**config.mk**
```make
export PLATFORM = ihp-sg13g2
export DESIGN_NAME = serial_frame_tx_flat
export DESIGN_NICKNAME = d
export VERILOG_FILES = /design/src/rtl/serial_frame_tx_if.sv /design/src/rtl/serial_frame_tx.sv /design/src/flat_wrapper.sv
export SDC_FILE = /design/constraint.sdc
export NUM_CORES = 1
export LEC_CHECK = 0
export ABC_AREA = 1
export BUFFER_PORTS_ARGS = -buffer_cell sg13g2_buf_2
export CAP_MARGIN = 20
export CELL_PAD_IN_SITES_DETAIL_PLACEMENT = 0
export CELL_PAD_IN_SITES_GLOBAL_PLACEMENT = 2
export CORE_MARGIN = 20
export CORE_UTILIZATION = 32
export CTS_BUF_LIST = sg13g2_buf_4 sg13g2_buf_8 sg13g2_buf_16
export DETAILED_ROUTE_END_ITERATION = 10
export PLACE_DENSITY_LB_ADDON = 0.12
export SLEW_MARGIN = 20
export SYNTH_ARGS = -nofsm -noshare
export SYNTH_HDL_FRONTEND = slang
export SYNTH_SLANG_ARGS = --single-unit
```
**constraint.sdc**
```tcl
create_clock -name ck -period 0.9 [get_ports ck]
set_clock_uncertainty 0.05 [all_clocks]
set_input_delay 0.135 -clock ck [delete_from_list [all_inputs] [get_ports ck]]
set_output_delay 0.135 -clock ck [all_outputs]
set_load 0.1 [all_outputs]
```
**src/rtl/serial_frame_tx_if.sv**
```systemverilog
// Word handshake between a producer and the serial frame transmitter.
// The producer drives data/valid and the transmitter drives ready.
interface serial_frame_tx_if #(
   parameter int WIDTH = 8
) ();
   logic [WIDTH-1:0] data_in;
   logic             valid_in;
   logic             ready_out;

   modport master (output data_in, output valid_in, input ready_out);
   modport slave  (input data_in, input valid_in, output ready_out);
endinterface

```
**src/rtl/serial_frame_tx.sv**
```systemverilog
// Parallel-to-serial transmitter: start bit (0), WIDTH data bits, stop bit (1),
// each bit held CLKS_PER_BIT clocks on q. All outputs are registered.
module serial_frame_tx #(
   parameter int WIDTH        = 8,
   parameter int CLKS_PER_BIT = 4,
   parameter bit MSB_FIRST    = 1'b0
) (
   input  logic              ck,
   input  logic              reset,
   serial_frame_tx_if.slave  s_if,
   output logic              q,
   output logic              busy,
   output logic              done
);
   localparam int CW = (CLKS_PER_BIT > 1) ? $clog2(CLKS_PER_BIT) : 1;
   localparam int IW = (WIDTH > 1) ? $clog2(WIDTH) : 1;
   localparam logic [CW-1:0] CNT_LAST = CW'(CLKS_PER_BIT - 1);
   localparam logic [CW-1:0] CNT_PRE  = CW'(CLKS_PER_BIT - 2);
   localparam logic [IW-1:0] IDX_LAST = IW'(WIDTH - 1);

   typedef enum logic [1:0] {S_IDLE, S_START, S_DATA, S_STOP} state_t;

   state_t           r_state;
   logic [CW-1:0]    r_cnt;
   logic [IW-1:0]    r_idx;
   logic [WIDTH-1:0] r_shift;
   logic             r_q;
   logic             r_busy;
   logic             r_done;
   logic             r_ready;

   logic [WIDTH-1:0] w_shifted;
   logic             w_head;
   logic             w_head_next;
   logic             w_tick_last;

   // The bit on the wire is always the head of the shift register.
   generate
      if (MSB_FIRST) begin : g_msb
         assign w_shifted   = r_shift << 1;
         assign w_head      = r_shift[WIDTH-1];
         assign w_head_next = w_shifted[WIDTH-1];
      end else begin : g_lsb
         assign w_shifted   = r_shift >> 1;
         assign w_head      = r_shift[0];
         assign w_head_next = w_shifted[0];
      end
   endgenerate

   assign w_tick_last = (r_cnt == CNT_LAST);

   always_ff @(posedge ck or negedge reset) begin
      if (!reset) begin
         r_state <= S_IDLE;
         r_cnt   <= '0;
         r_idx   <= '0;
         r_shift <= '0;
         r_q     <= 1'b1;
         r_busy  <= 1'b0;
         r_done  <= 1'b0;
         r_ready <= 1'b0;
      end else begin
         case (r_state)
            S_IDLE: begin
               r_ready <= 1'b1;
               r_done  <= 1'b0;
               if (s_if.valid_in && r_ready) begin
                  r_shift <= s_if.data_in;
                  r_state <= S_START;
                  r_cnt   <= '0;
                  r_q     <= 1'b0;
                  r_busy  <= 1'b1;
                  r_ready <= 1'b0;
               end
            end
            S_START: begin
               if (w_tick_last) begin
                  r_state <= S_DATA;
                  r_cnt   <= '0;
                  r_idx   <= '0;
                  r_q     <= w_head;
               end else begin
                  r_cnt <= r_cnt + 1'b1;
               end
            end
            S_DATA: begin
               if (w_tick_last) begin
                  r_cnt <= '0;
                  if (r_idx == IDX_LAST) begin
                     r_state <= S_STOP;
                     r_idx   <= '0;
                     r_q     <= 1'b1;
                     // A one-clock stop bit is its own final cycle.
                     r_done  <= (CLKS_PER_BIT == 1);
                  end else begin
                     r_idx   <= r_idx + 1'b1;
                     r_shift <= w_shifted;
                     r_q     <= w_head_next;
                  end
               end else begin
                  r_cnt <= r_cnt + 1'b1;
               end
            end
            S_STOP: begin
               if (w_tick_last) begin
                  r_state <= S_IDLE;
                  r_cnt   <= '0;
                  r_busy  <= 1'b0;
                  r_done  <= 1'b0;
                  r_ready <= 1'b1;
               end else begin
                  r_cnt  <= r_cnt + 1'b1;
                  r_done <= (r_cnt == CNT_PRE);
               end
            end
            default: begin
               r_state <= S_IDLE;
               r_q     <= 1'b1;
               r_busy  <= 1'b0;
               r_done  <= 1'b0;
            end
         endcase
      end
   end

   assign q              = r_q;
   assign busy           = r_busy;
   assign done           = r_done;
   assign s_if.ready_out = r_ready;
endmodule
```
**src/flat_wrapper.sv**
```systemverilog
// flat-port wrapper written by rule: the top's interface ports become plain ports
module serial_frame_tx_flat 
#(
   parameter int WIDTH        = 8,
   parameter int CLKS_PER_BIT = 4,
   parameter bit MSB_FIRST    = 1'b0
)
  (ck, reset, q, busy, done, s_if_data_in, s_if_valid_in, s_if_ready_out);
  serial_frame_tx_if #(.WIDTH(WIDTH)) s_if_i ();
  input  logic ck;
  input  logic reset;
  output logic q;
  output logic busy;
  output logic done;
  input wire logic [$bits(s_if_i.data_in)-1:0] s_if_data_in;
  input wire logic [$bits(s_if_i.valid_in)-1:0] s_if_valid_in;
  output wire logic [$bits(s_if_i.ready_out)-1:0] s_if_ready_out;
  assign s_if_i.data_in = s_if_data_in;
  assign s_if_i.valid_in = s_if_valid_in;
  assign s_if_ready_out = s_if_i.ready_out;
  serial_frame_tx #(.WIDTH(WIDTH), .CLKS_PER_BIT(CLKS_PER_BIT), .MSB_FIRST(MSB_FIRST)) u_core (.ck(ck), .reset(reset), .s_if(s_if_i), .q(q), .busy(busy), .done(done));
endmodule
```
After elaboration in Yosys (flattened, before gate mapping)
Index checks and enable logic that the tools add are counted.
{ "totals": {"reg_bits": 19, "in_bits": 11, "output_inout_bits": 4, "elab_cells": 69} }
{ "op_classes": {"add_sub_neg": 2, "eq_ne": 12, "mux": 32, "reduce_logical": 15} }
{ "op_table": {"columns": ["op", "n"], "rows": [
  ["$mux 8", 3],
  ["$pmux 8 s2", 1],
  ["$mux 2", 7],
  ["$mux 1", 11],
  ["$ne 2x1->1 const B", 5],
  ["$mux 3", 3],
  ["$reduce_and 3->1", 3],
  ["$eq 2x2->1 const B", 4],
  ["$pmux 2 s4", 1],
  ["$reduce_and 4->1", 2],
  ["$pmux 1 s3", 2],
  ["$pmux 3 s2", 1],
  ["$reduce_bool 2->1", 3],
  ["$reduce_bool 3->1", 2],
  ["$reduce_and 5->1", 1],
  ["$pmux 1 s2", 2],
  ["$pmux 2 s2", 1],
  ["$add 3x1->3 const B", 1],
  ["$eq 3x3->1 const B", 1],
  ["$reduce_or 3->1", 1],
  ["$add 2x1->2 const B", 1],
  ["$eq 2x1->1 const B", 1],
  ["$logic_not 2->1", 1],
  ["$ne 2x2->1 const B", 1],
  ["2 further kinds", 2]
]} }

Longest topological paths before layout
Gate-level depths: netlist of the first run.
{ "logic_depth": {"ltp_word": 4, "depth_mapped": 7, "depth_no_buf": 7} }

Least setup slack after synthesis of the first run
OpenSTA, ideal clock, no wires.
{ "synth_path": {"path_type": "register to register", "startpoint": "register u_core.r_ready, in the netlist u_core.s_if.ready_out", "endpoint": "register u_core.r_shift[0]", "setup_ns": 0.119, "arrival_ns": 0.993, "path_slack_ns": -0.262, "path_stages_with_launch": 8, "path_buffers": 0, "period_less_slack_ns": 1.162, "path_cell_list": "dfrbpq_1 > nand2_1 > inv_1 > nand2_2 > nand2_2 > nand2_2 > nand2_1 > nand2_1"} }
{ "synth_between": {"elab_chain_cells": 3} }
{ "synth_rtl": {"columns": ["item", "line_no", "text"], "rows": [
  ["start: declaration", "serial_frame_tx.sv:30", "logic r_ready;"],
  ["start signal: assignment", "serial_frame_tx.sv:61", "r_ready <= 1'b0;"],
  ["start signal: assignment", "serial_frame_tx.sv:65", "r_ready <= 1'b1;"],
  ["start signal: assignment", "serial_frame_tx.sv:73", "r_ready <= 1'b0;"],
  ["$logic_and 1x1->1", "serial_frame_tx.sv:67", "if (s_if.valid_in && r_ready) begin"],
  ["$ne 2x1->1 (no line)", null, null],
  ["$reduce_and 4->1 (no line)", null, null],
  ["end signal: assignment", "serial_frame_tx.sv:68", "r_shift <= s_if.data_in;"],
  ["end signal: assignment", "serial_frame_tx.sv:97", "r_shift <= w_shifted;"],
  ["end: declaration", "serial_frame_tx.sv:26", "logic [WIDTH-1:0] r_shift;"]
]} }
No other way between the ends.
A chain may end at the register's enable or synchronous reset.

Worst setup path in the final report of the first run
{ "layout_path": {"startpoint": "register u_core.r_state[1]", "endpoint": "register u_core.r_shift[6]"} }
{ "layout_between": {"elab_chain_cells": 3, "word_cells_on_any_way": 8, "cone_classes": "4 x eq/ne; 1 x mux; 3 x reduce/logical"} }
{ "layout_rtl": {"columns": ["item", "line_no", "text"], "rows": [
  ["start: declaration", "serial_frame_tx.sv:23", "state_t r_state;"],
  ["start signal: assignment", "serial_frame_tx.sv:54", "r_state <= S_IDLE;"],
  ["start signal: assignment", "serial_frame_tx.sv:69", "r_state <= S_START;"],
  ["start signal: assignment", "serial_frame_tx.sv:78", "r_state <= S_DATA;"],
  ["$eq 2x2->1 or $logic_not 2->1 (tied branches)", "serial_frame_tx.sv:63", "case (r_state)"],
  ["$ne 2x1->1 (no line) (tied with other cells)", null, null],
  ["$reduce_and 4->1 (no line)", null, null]
]} }
Several ways; a longest one is shown, not always the timed one.

==> results of run 1 <==
==> kinds of logic (layout without fill, tap and decap cells) <==
group	after synthesis	in the layout	share of synthesized area (%)
AND/OR/NAND/NOR	94	94	41.3
flip-flops	19	19	50.1
buffers and inverters	12	64	3.81
AO/OA/AOI/OAI	8	8	4.01
XOR/XNOR	1	1	0.782
==> critical path, cell delays in order, from the launching register on <==
cell and delay (ps):
sg13g2_dfrbpq_2 210, sg13g2_inv_2 40, sg13g2_nor2_2 80, sg13g2_buf_1 100, sg13g2_nand2_2 70, sg13g2_nand2_2 60, sg13g2_buf_8 90, sg13g2_nand2_2 50
sg13g2_nand2_1 40
==> worst max-delay path by stage <==
stage	startpoint	end	slack, ps	depth (start not counted)
floorplan	u_core.s_if.ready_out$_DFFE_PN0P_	u_core.r_shift[0]$_DFFE_PN0P_	-60	7
global placement	u_core.r_state[0]$_DFFE_PN0P_	u_core.r_shift[4]$_DFFE_PN0P_	-70	6
detailed placement	u_core.r_state[0]$_DFFE_PN0P_	u_core.r_shift[2]$_DFFE_PN0P_	-50	6
CTS	u_core.r_state[1]$_DFFE_PN0P_	u_core.r_shift[2]$_DFFE_PN0P_	-0.9	7
global route	u_core.r_state[1]$_DFFE_PN0P_	u_core.r_shift[6]$_DFFE_PN0P_	-70	8
finish	u_core.r_state[1]$_DFFE_PN0P_	u_core.r_shift[6]$_DFFE_PN0P_	1	8
==> metrics by stage <==
step	setup TNS [ps]	total power, uW	setup WS, ps	cell area, um2	util [%]
floorplan	-460	2680	-57.5	1860	-
global placement	-513	3230	-65.9	2230	41.0
detailed placement	-315	3230	-49.6	2230	41.0
CTS	-0.850	3710	-0.850	2350	43.1
global route	-484	4140	-65.0	2450	45.0
finish	0	3870	0.990	2450	45.0
==> cell type report <==
class | count | area, um2
clock buffer | 5 | 72.6
clock inverter | 3 | 16.3
fill | 354 | 2990
inverter | 11 | 67.1
multi-input combinational | 103 | 902
sequential | 19 | 936
timing repair buffer | 45 | 459
==> synthesized netlist by cell type <==
library cell	count	area [um2]
sg13g2_nand2_1	48	348
sg13g2_nand3_1	21	191
sg13g2_dfrbpq_1	19	931
sg13g2_nor2_1	10	72.6
sg13g2_inv_1	9	49.0
sg13g2_nand2_2	7	76.2
sg13g2_o21ai_1	5	45.4
sg13g2_nand2b_1	3	27.2
sg13g2_nor2_2	3	32.7
sg13g2_a21oi_1	2	18.1
sg13g2_inv_2	2	14.5
sg13g2_a22oi_1	1	10.8
sg13g2_buf_1	1	7.26
sg13g2_nor2b_1	1	9.07
sg13g2_nor3_1	1	9.07
sg13g2_xor2_1	1	14.5
==> power groups by stage <==
stage	Combinational [uW]	Sequential [uW]	Clock, uW
finish	1640	1800	426
global route	1820	1830	489
CTS	1480	1790	445
detailed placement	1440	1790	0
global placement	1440	1790	0
floorplan	745	1940	0
==> routing by layer <==
metal	vias up	wire length, um	share of wire, %
Metal5	-	0	0
Metal4	0	45	1.2
Metal3	14	1740	48
Metal2	417	1820	50
Metal1	546	-	-
==> state kept, by name, indices dropped and copies added (netlist names) <==
| register | count |
|---|---|
| u_core.busy | 1 |
| u_core.done | 1 |
| u_core.q | 1 |
| u_core.r_cnt | 2 |
| u_core.r_idx | 3 |
| u_core.r_shift | 8 |
| u_core.r_state | 2 |
| u_core.s_if.ready_out | 1 |
==> what timing repair did <==
action                                 4_1_cts  5_1_grt
pin swaps                                    2        9
resized for setup                            2       19
setup endpoints to repair                    9       14
setup buffers                                3        2
endpoints found under the hold margin        0        0
==> qor.csv, run 1 <==
metric,value,unit
Slew HR,91.4,%
peak-usage layer in the global routing report,Metal2,
RR Startpoint,u_core.r_state[1]$_DFFE_PN0P_,
CTS Hold Buffers Added,0,
Placed Instances,173,
leakage,0.197,uW
number of buffers created by CTS,5,
global placement routability congestion,0.505,
Clock Power Share,11.0,%
net total in the final layout,196,
wire length per cell,19.4,um
Gate Count Post-Synth,134,
maximum frequency from static timing analysis,1110,MHz
power density over cell area,1580,nW/um2
Total Die Area,13500,um2
number of max-fanout violations in the final report,0,
Metal2 usage in global routing,9.25,%
cell area after synthesis,1860,um2
die span in y,116,um
slew of the pin with the lowest slew margin,215,ps
fraction of layout cells with a size suffix above 1,33.3,%
endpoint of the worst register-to-register path,u_core.r_shift[6]$_DFFE_PN0P_,
top-level I/O count,15,
"commonest cells after routing, fill and taps aside","36 x sg13g2_nand2_1, 21 x sg13g2_nand3_1, 20 x sg13g2_buf_2, 19 x sg13g2_nand2_2, 18 x sg13g2_buf_1",
post-synthesis area per instance,13.9,um2
Worst Setup Path Type,flop to flop,
critical path launch point type,flop,
Tap Cells,0,
clk sink count,19,
slack of the worst reg-to-reg path,1,ps
wire length of the first global-routing pass,5.98,mm
post-route insts no fill,186,
max-slew violation count,0,
count of endpoints failing hold in the final timing report,0,
Internal Pwr Total,2550,uW
first-pass detailed-route iteration total,4,
GR Util All Layers,3.99,%
post-synth cell types,16,
worst-case reg-to-reg path depth,8,
maximum buffer depth of the clock tree,2,
"leading cell type in the layout, fill and taps excluded",sg13g2_nand2_1,
vias per cell,5.25,
result of the run,completed,
number of buffers inserted by port buffering,14,
insertion delay to the later sink of the worst-skew pair,190,ps
flip-flop and latch count after synthesis,19,
area of the core region,5450,um2
Worst IR Drop VDD,9570,uV
count of yosys warnings during synthesis,1,
critical path peak fanout,7,
total gr overflow,0,
antenna violations before repair,0,
die width,116,um
DRT antenna net count,0,
worst endpoint data arrival time,930,ps
fraction of power consumed by combinational cells,42.5,%
hold_ws,114,ps
pin count of the biggest net entering global routing,9,
n_diodes,0,
share of total power in sequential cells,46.5,%
"Net Count, Synth",145,
Cell Rows,19,
max-cap violation count,0,
vias in the first global route,1058,
required time at the endpoint of the critical path,930,ps
post-layout minimum cycle time,899,ps
RSZ-0062 raised after global routing,true,
net switching component of the power,1320,uW
switch share,34.2,%
clk root buf,sg13g2_buf_4,
GR Metal4 Demand/Resource,0,%
# DRC,0,
final cycle utilization of the critical path,99.9,%
HPWL after detailed placement,2.76,mm
Starting DRT DRC Count,42,
capturing element type of the critical path,flop,
maximum level of the CTS H-tree,2,
number of setup violations in the final report,0,
Initial Util,34.1,%
classification of the worst-slack hold path,input pin to async pin,
Metal3 track utilization from global routing,6.95,%
vias after detailed routing,977,
post-detailed-routing wire length,3.61,mm
TritonCTS clock tree,built,
fraction of the yosys area taken by sequential cells,50.1,%
area added between synthesis and finish,32.2,%
clock input transition at the sequential cells of the worst setup and hold paths,50,ps
(Power assumes the default switching activity.)
==> run 2, diff against run 1 <==
- SETUP_SLACK_MARGIN: not set -> 0.3
==> run 2 against run 1 <==
  * Utilization is 3.4 points higher
  * Critical endpoint is now u_core.r_shift[0]$_DFFE_PN0P_
  * First-iteration DRC count is 36% higher
  * Sequential power hardly changed
  * Sequential share of layout area is 2.5 points lower
  * Highest routed layer unchanged
  * Critical path depth stayed put
  * Total power is 8.2% higher
  * Final area is 7.6% higher
  * Wire length is 5.0% higher
==> qor.csv, run 2 (synthesis gave the netlist of run 1 again) <==
metric,value,unit
fraction of layout cells with a size suffix above 1,39.9,%
cell family contributing the most delay on the critical path,simple AND/OR/NAND/NOR gates,
power density over cell area,1590,nW/um2
"leading cell type in the layout, fill and taps excluded",sg13g2_nand2_1,
number of buffers inserted by port buffering,14,
maximum level of the CTS H-tree,2,
Worst Setup Path Type,flop to flop,
post-layout minimum cycle time,886,ps
Initial Util,34.1,%
Starting DRT DRC Count,57,
insertion delay to the later sink of the worst-skew pair,200,ps
Tap Cells,0,
max-slew violation count,0,
sum of Metal3 wire segment lengths after detailed routing,1.68,mm
Slew HR,94.7,%
RR Startpoint,u_core.r_state[1]$_DFFE_PN0P_,
die width,116,um
clock input transition at the sequential cells of the worst setup and hold paths,50,ps
worst slack after detailed placement,8.61,ps
HPWL after detailed placement,2.68,mm
leakage,0.191,uW
vias per cell,5.25,
first-pass detailed-route iteration total,4,
delay of the slowest cell on the worst path,200,ps
setup slack after layout,13.6,ps
max-cap violation count,0,
slew of the pin with the lowest slew margin,132,ps
vias in the first global route,1044,
critical path peak fanout,4,
worst-case reg-to-reg path depth,8,
slack of the worst reg-to-reg path,10,ps
register with the most flip-flops,u_core.r_shift,
result of the run,completed,
global placement routability congestion,0.488,
top-level I/O count,15,
wire length of the first global-routing pass,6.03,mm
# DRC,0,
total gr overflow,0,
Worst IR Drop VDD,17700,uV
number of max-fanout violations in the final report,0,
number of setup violations in the final report,0,
maximum buffer depth of the clock tree,2,
post-route Metal2 wirelength,2.07,mm
final cycle utilization of the critical path,98.5,%
Total Die Area,13500,um2
classification of the worst-slack hold path,input pin to async pin,
GR Util All Layers,4.06,%
"commonest cells after routing, fill and taps aside","38 x sg13g2_nand2_1, 23 x sg13g2_buf_2, 21 x sg13g2_nand3_1, 20 x sg13g2_buf_1, 17 x sg13g2_nand2_2",
registers with the most flip-flops,"u_core.r_shift x8, u_core.r_idx x3",
clk sink count,19,
critical path launch point type,flop,
clk root buf,sg13g2_buf_4,
area of the core region,5450,um2
count of endpoints failing hold in the final timing report,0,
DRT antenna net count,0,
CTS Hold Buffers Added,0,
n_diodes,0,
worst endpoint data arrival time,920,ps
Cell Rows,19,
number of buffers created by CTS,5,
die span in y,116,um
max reg flops,8,
RSZ-0062 raised after global routing,true,
maximum frequency from static timing analysis,1130,MHz
TritonCTS clock tree,built,
WP buf/inv,2,
sequence of cells on the critical path,buf_2 > nor2_2 > nand2_2 > nand2_2 > nand2_2 > buf_4 > nand2_2 > nand2_1,
Critical Path Most Common Cell,sg13g2_nand2_2,
required time at the endpoint of the critical path,930,ps
endpoint of the worst register-to-register path,u_core.r_shift[0]$_DFFE_PN0P_,
post-detailed-routing wire length,3.79,mm
utilization after layout,48.5,%
wire length per cell,19.6,um
antenna violations before repair,0,
net total in the final layout,203,
slowest library cell on the worst path,sg13g2_dfrbpq_2,
vias after detailed routing,1013,
capturing element type of the critical path,flop,
area added between synthesis and finish,42.2,%
pin count of the biggest net entering global routing,9,
length of routed Metal4 wiring,39,um
-- run 2: cell count changes in the layout (fill, tap and decap cells not counted), sizes merged --
cell,change
buf,+7
-- run 2: power by group --
part / internal (uW) / switching (uW) / total, uW
clock network: 215 / 218 / 432
registers: 1650 / 176 / 1820
logic: 911 / 1020 / 1930
-- run 2: layer usage --
layer,track usage (%),vias up,part of all wire [%]
Metal5,0,-,0
Metal2,9.84,445,54
Metal1,-,561,-
Metal4,0,0,1.0
Metal3,6.77,7,44
-- run 2: how the worst max path moves through the flow --
stage / startpoint / endpoint / slack [ps] / depth (start not counted)
after global placement: u_core.r_state[1]$_DFFE_PN0P_ / u_core.r_shift[5]$_DFFE_PN0P_ / 20 / 7
final: u_core.r_state[1]$_DFFE_PN0P_ / u_core.r_shift[0]$_DFFE_PN0P_ / 10 / 8
after CTS: u_core.r_state[1]$_DFFE_PN0P_ / u_core.r_shift[1]$_DFFE_PN0P_ / 20 / 7
after floorplan: u_core.s_if.ready_out$_DFFE_PN0P_ / u_core.r_shift[0]$_DFFE_PN0P_ / -60 / 7
after detailed placement: u_core.r_state[0]$_DFFE_PN0P_ / u_core.r_shift[7]$_DFFE_PN0P_ / 9 / 6
after global routing: u_core.r_state[1]$_DFFE_PN0P_ / u_core.r_shift[2]$_DFFE_PN0P_ / -50 / 8
-- run 2: worst register-to-register path, stage delays in order (launching register included) --
cell and delay [ps]:
sg13g2_dfrbpq_2 200, sg13g2_buf_2 80, sg13g2_nor2_2 70, sg13g2_nand2_2 70, sg13g2_nand2_2 70, sg13g2_nand2_2 70
sg13g2_buf_4 100, sg13g2_nand2_2 30, sg13g2_nand2_1 40
-- run 2: area by class of cell --
type                       instances  area (um2)
clock buffer                       5        72.6
clock inverter                     3        16.3
fill                             333        2810
inverter                          11        74.4
multi-input combinational        103         922
sequential                        19         942
timing repair buffer              52         613
-- run 2: per-stage QoR --
step           power [uW]  setup TNS, ps  area [um2]  std cells  hold slack (ps)
2_1_floorplan        2770           -459        1910        134              182
3_3_place_gp         3210              0        2200        168              226
3_5_place_dp         3210              0        2200        168              229
4_1_cts              3970              0        2490        187             99.0
5_1_grt              4450           -442        2640        193             92.3
6_report             4190              0        2640        193              100
-- run 2: repair_timing --
item,in CTS,in global routing
pin swaps,8,5
resized for setup,19,16
setup buffers,11,6
endpoints found under the setup margin,23,23
==> run 3, diff against run 2 <==
- CELL_PAD_IN_SITES_DETAIL_PLACEMENT: 0 -> not set
- CELL_PAD_IN_SITES_GLOBAL_PLACEMENT: 2 -> not set
- CORE_MARGIN: 20 -> not set
- CORE_UTILIZATION: 32 -> 45
==> run 3 against run 2 <==
  * The flow now finishes with violations (negative setup slack)
  * Global-route usage increased by 1.9 points
  * Clock power decreased by 1%
  * Utilization increased by 20 points
  * Flip-flop and latch count unchanged
  * Sequential share of layout area unchanged
  * Final area unchanged
  * Total power increased by 0.75%
  * Critical endpoint is now u_core.r_shift[4]$_DFFE_PN0P_
==> qor.csv, run 3 (synthesis gave the netlist of run 1 again) <==
metric,value,unit
post-route insts no fill,189,
wire length per cell,20.5,um
setup slack after layout,-27.7,ps
leakage,0.0959,uW
final cycle utilization of the critical path,103,%
first-pass detailed-route iteration total,4,
total gr overflow,0,
number of buffers inserted by port buffering,14,
"commonest cells after routing, fill and taps aside","45 x sg13g2_nand2_1, 21 x sg13g2_nand3_1, 19 x sg13g2_buf_2, 17 x sg13g2_buf_1, 13 x sg13g2_dfrbpq_1",
power density over cell area,1600,nW/um2
post-detailed-routing wire length,3.87,mm
maximum level of the CTS H-tree,2,
critical path launch point type,flop,
number of setup violations in the final report,10,
insertion delay to the later sink of the worst-skew pair,190,ps
fraction of layout cells with a size suffix above 1,33.3,%
max-slew violation count,0,
critical path peak fanout,8,
antenna violations before repair,0,
register with the most flip-flops,u_core.r_shift,
capturing element type of the critical path,flop,
TritonCTS clock tree,built,
vias in the first global route,1030,
die span in y,99.2,um
registers with the most flip-flops,"u_core.r_shift x8, u_core.r_idx x3",
Cell Rows,16,
fraction of power consumed by combinational cells,46.6,%
post-route Metal2 wirelength,2.09,mm
pin count of the biggest net entering global routing,9,
number of max-fanout violations in the final report,0,
worst slack after detailed placement,8.21,ps
Worst Setup Path Type,flop to flop,
utilization after layout,68.4,%
maximum frequency from static timing analysis,1080,MHz
CTS Hold Buffers Added,0,
net total in the final layout,199,
wire length of the first global-routing pass,6.12,mm
Initial Util,48.1,%
length of routed Metal4 wiring,188,um
top-level I/O count,15,
vias per cell,5.54,
Tap Cells,0,
clk root buf,sg13g2_buf_4,
worst endpoint data arrival time,960,ps
post-layout minimum cycle time,928,ps
number of buffers created by CTS,5,
max-cap violation count,0,
result of the run,"complete, but fails checks",
HPWL after detailed placement,2.73,mm
Highest Signal Layer,Metal4,
switch share,33.3,%
Internal Pwr Total,2810,uW
DRT antenna net count,0,
max reg flops,8,
slew of the pin with the lowest slew margin,130,ps
"leading cell type in the layout, fill and taps excluded",sg13g2_nand2_1,
maximum buffer depth of the clock tree,2,
Slew HR,94.8,%
violations in the final reports,negative setup slack,
classification of the worst-slack hold path,input pin to async pin,
filler cell count in the final layout,197,
net switching component of the power,1400,uW
clock input transition at the sequential cells of the worst setup and hold paths,50,ps
# DRC,0,
die width,99.2,um
global placement routability congestion,0.492,
Total Die Area,9850,um2
area added between synthesis and finish,42.2,%
share of total power in sequential cells,43.3,%
count of endpoints failing hold in the final timing report,0,
Clock Power Share,10.1,%
sum of Metal3 wire segment lengths after detailed routing,1.59,mm
n_diodes,0,
required time at the endpoint of the critical path,930,ps
clk sink count,19,
area of the core region,3860,um2
GR Util All Layers,5.91,%
Worst IR Drop VDD,16900,uV
Placed Instances,169,
"final std cell area, no fill",2640,um2
vias after detailed routing,1047,
RSZ-0062 raised after global routing,true,
Starting DRT DRC Count,97,
area after detailed placement,2230,um2
run 3: cell types whose count changed in the layout (fill, tap and decap cells not counted), sizes merged:
cell,previous run,this run
buf,57,53
run 3: worst paths after layout:
check                                         startpoint  depth (start not counted)                                 to  slack (ps)
min in group ck                          s_if_data_in[6]                          5      u_core.r_shift[6]$_DFFE_PN0P_         140
hold / removal                                     reset                          1      u_core.r_shift[4]$_DFFE_PN0P_         100
setup reg to reg           u_core.r_state[1]$_DFFE_PN0P_                          7      u_core.r_shift[4]$_DFFE_PN0P_         -30
setup / recovery           u_core.r_state[1]$_DFFE_PN0P_                          7      u_core.r_shift[4]$_DFFE_PN0P_         -30
hold reg to reg            u_core.r_shift[6]$_DFFE_PN0P_                          2      u_core.r_shift[6]$_DFFE_PN0P_         240
max in group asynchronous                          reset                          2  u_core.s_if.ready_out$_DFFE_PN0P_         490
run 3: metal layers:
metal | up-vias | track usage (%)
Metal5 | - | 0
Metal3 | 34 | 9.04
Metal4 | 0 | 0.356
Metal1 | 547 | -
Metal2 | 466 | 15.0
run 3: power by group through the flow:
stage / Combinational (uW) / Sequential, uW / Clock (uW)
floorplan: 811 / 1960 / 0
global placement: 1430 / 1800 / 0
detailed placement: 1460 / 1820 / 0
CTS: 1800 / 1820 / 437
global route: 2130 / 1850 / 471
finish: 1970 / 1830 / 426
run 3: stage by stage:
stage          total power (uW)  hold slack, ps  TNS (ps)
2_1_floorplan              2770             182      -459
3_3_place_gp               3240             228         0
3_5_place_dp               3270             231         0
4_1_cts                    4050            96.3         0
5_1_grt                    4460            91.1     -1170
6_report                   4220            99.7      -173
run 3: area by class of cell:
type / count / area, um2 / share of cell area (%)
clock buffers: 5 / 72.6 / 2.75
clock inverters: 3 / 16.3 / 0.619
repair buffers: 48 / 657 / 24.9
multi-input cells: 103 / 876 / 33.2
flip-flops and latches: 19 / 942 / 35.7
inverters: 11 / 76.2 / 2.89
run 3: worst max-delay path, stage by stage (launching register included):
cell and delay [ps]:
sg13g2_dfrbpq_2 210, sg13g2_buf_2 90, sg13g2_nor2_2 70, sg13g2_nand2_2 80, sg13g2_nand2_2 70, sg13g2_nand2_2 130
sg13g2_nand2_1 60, sg13g2_nand2_1 50
run 3: what timing repair did:
item,in CTS,in global routing
resized for setup,21,7
setup endpoints to repair,23,23
setup buffers,7,5
pin swaps,5,4
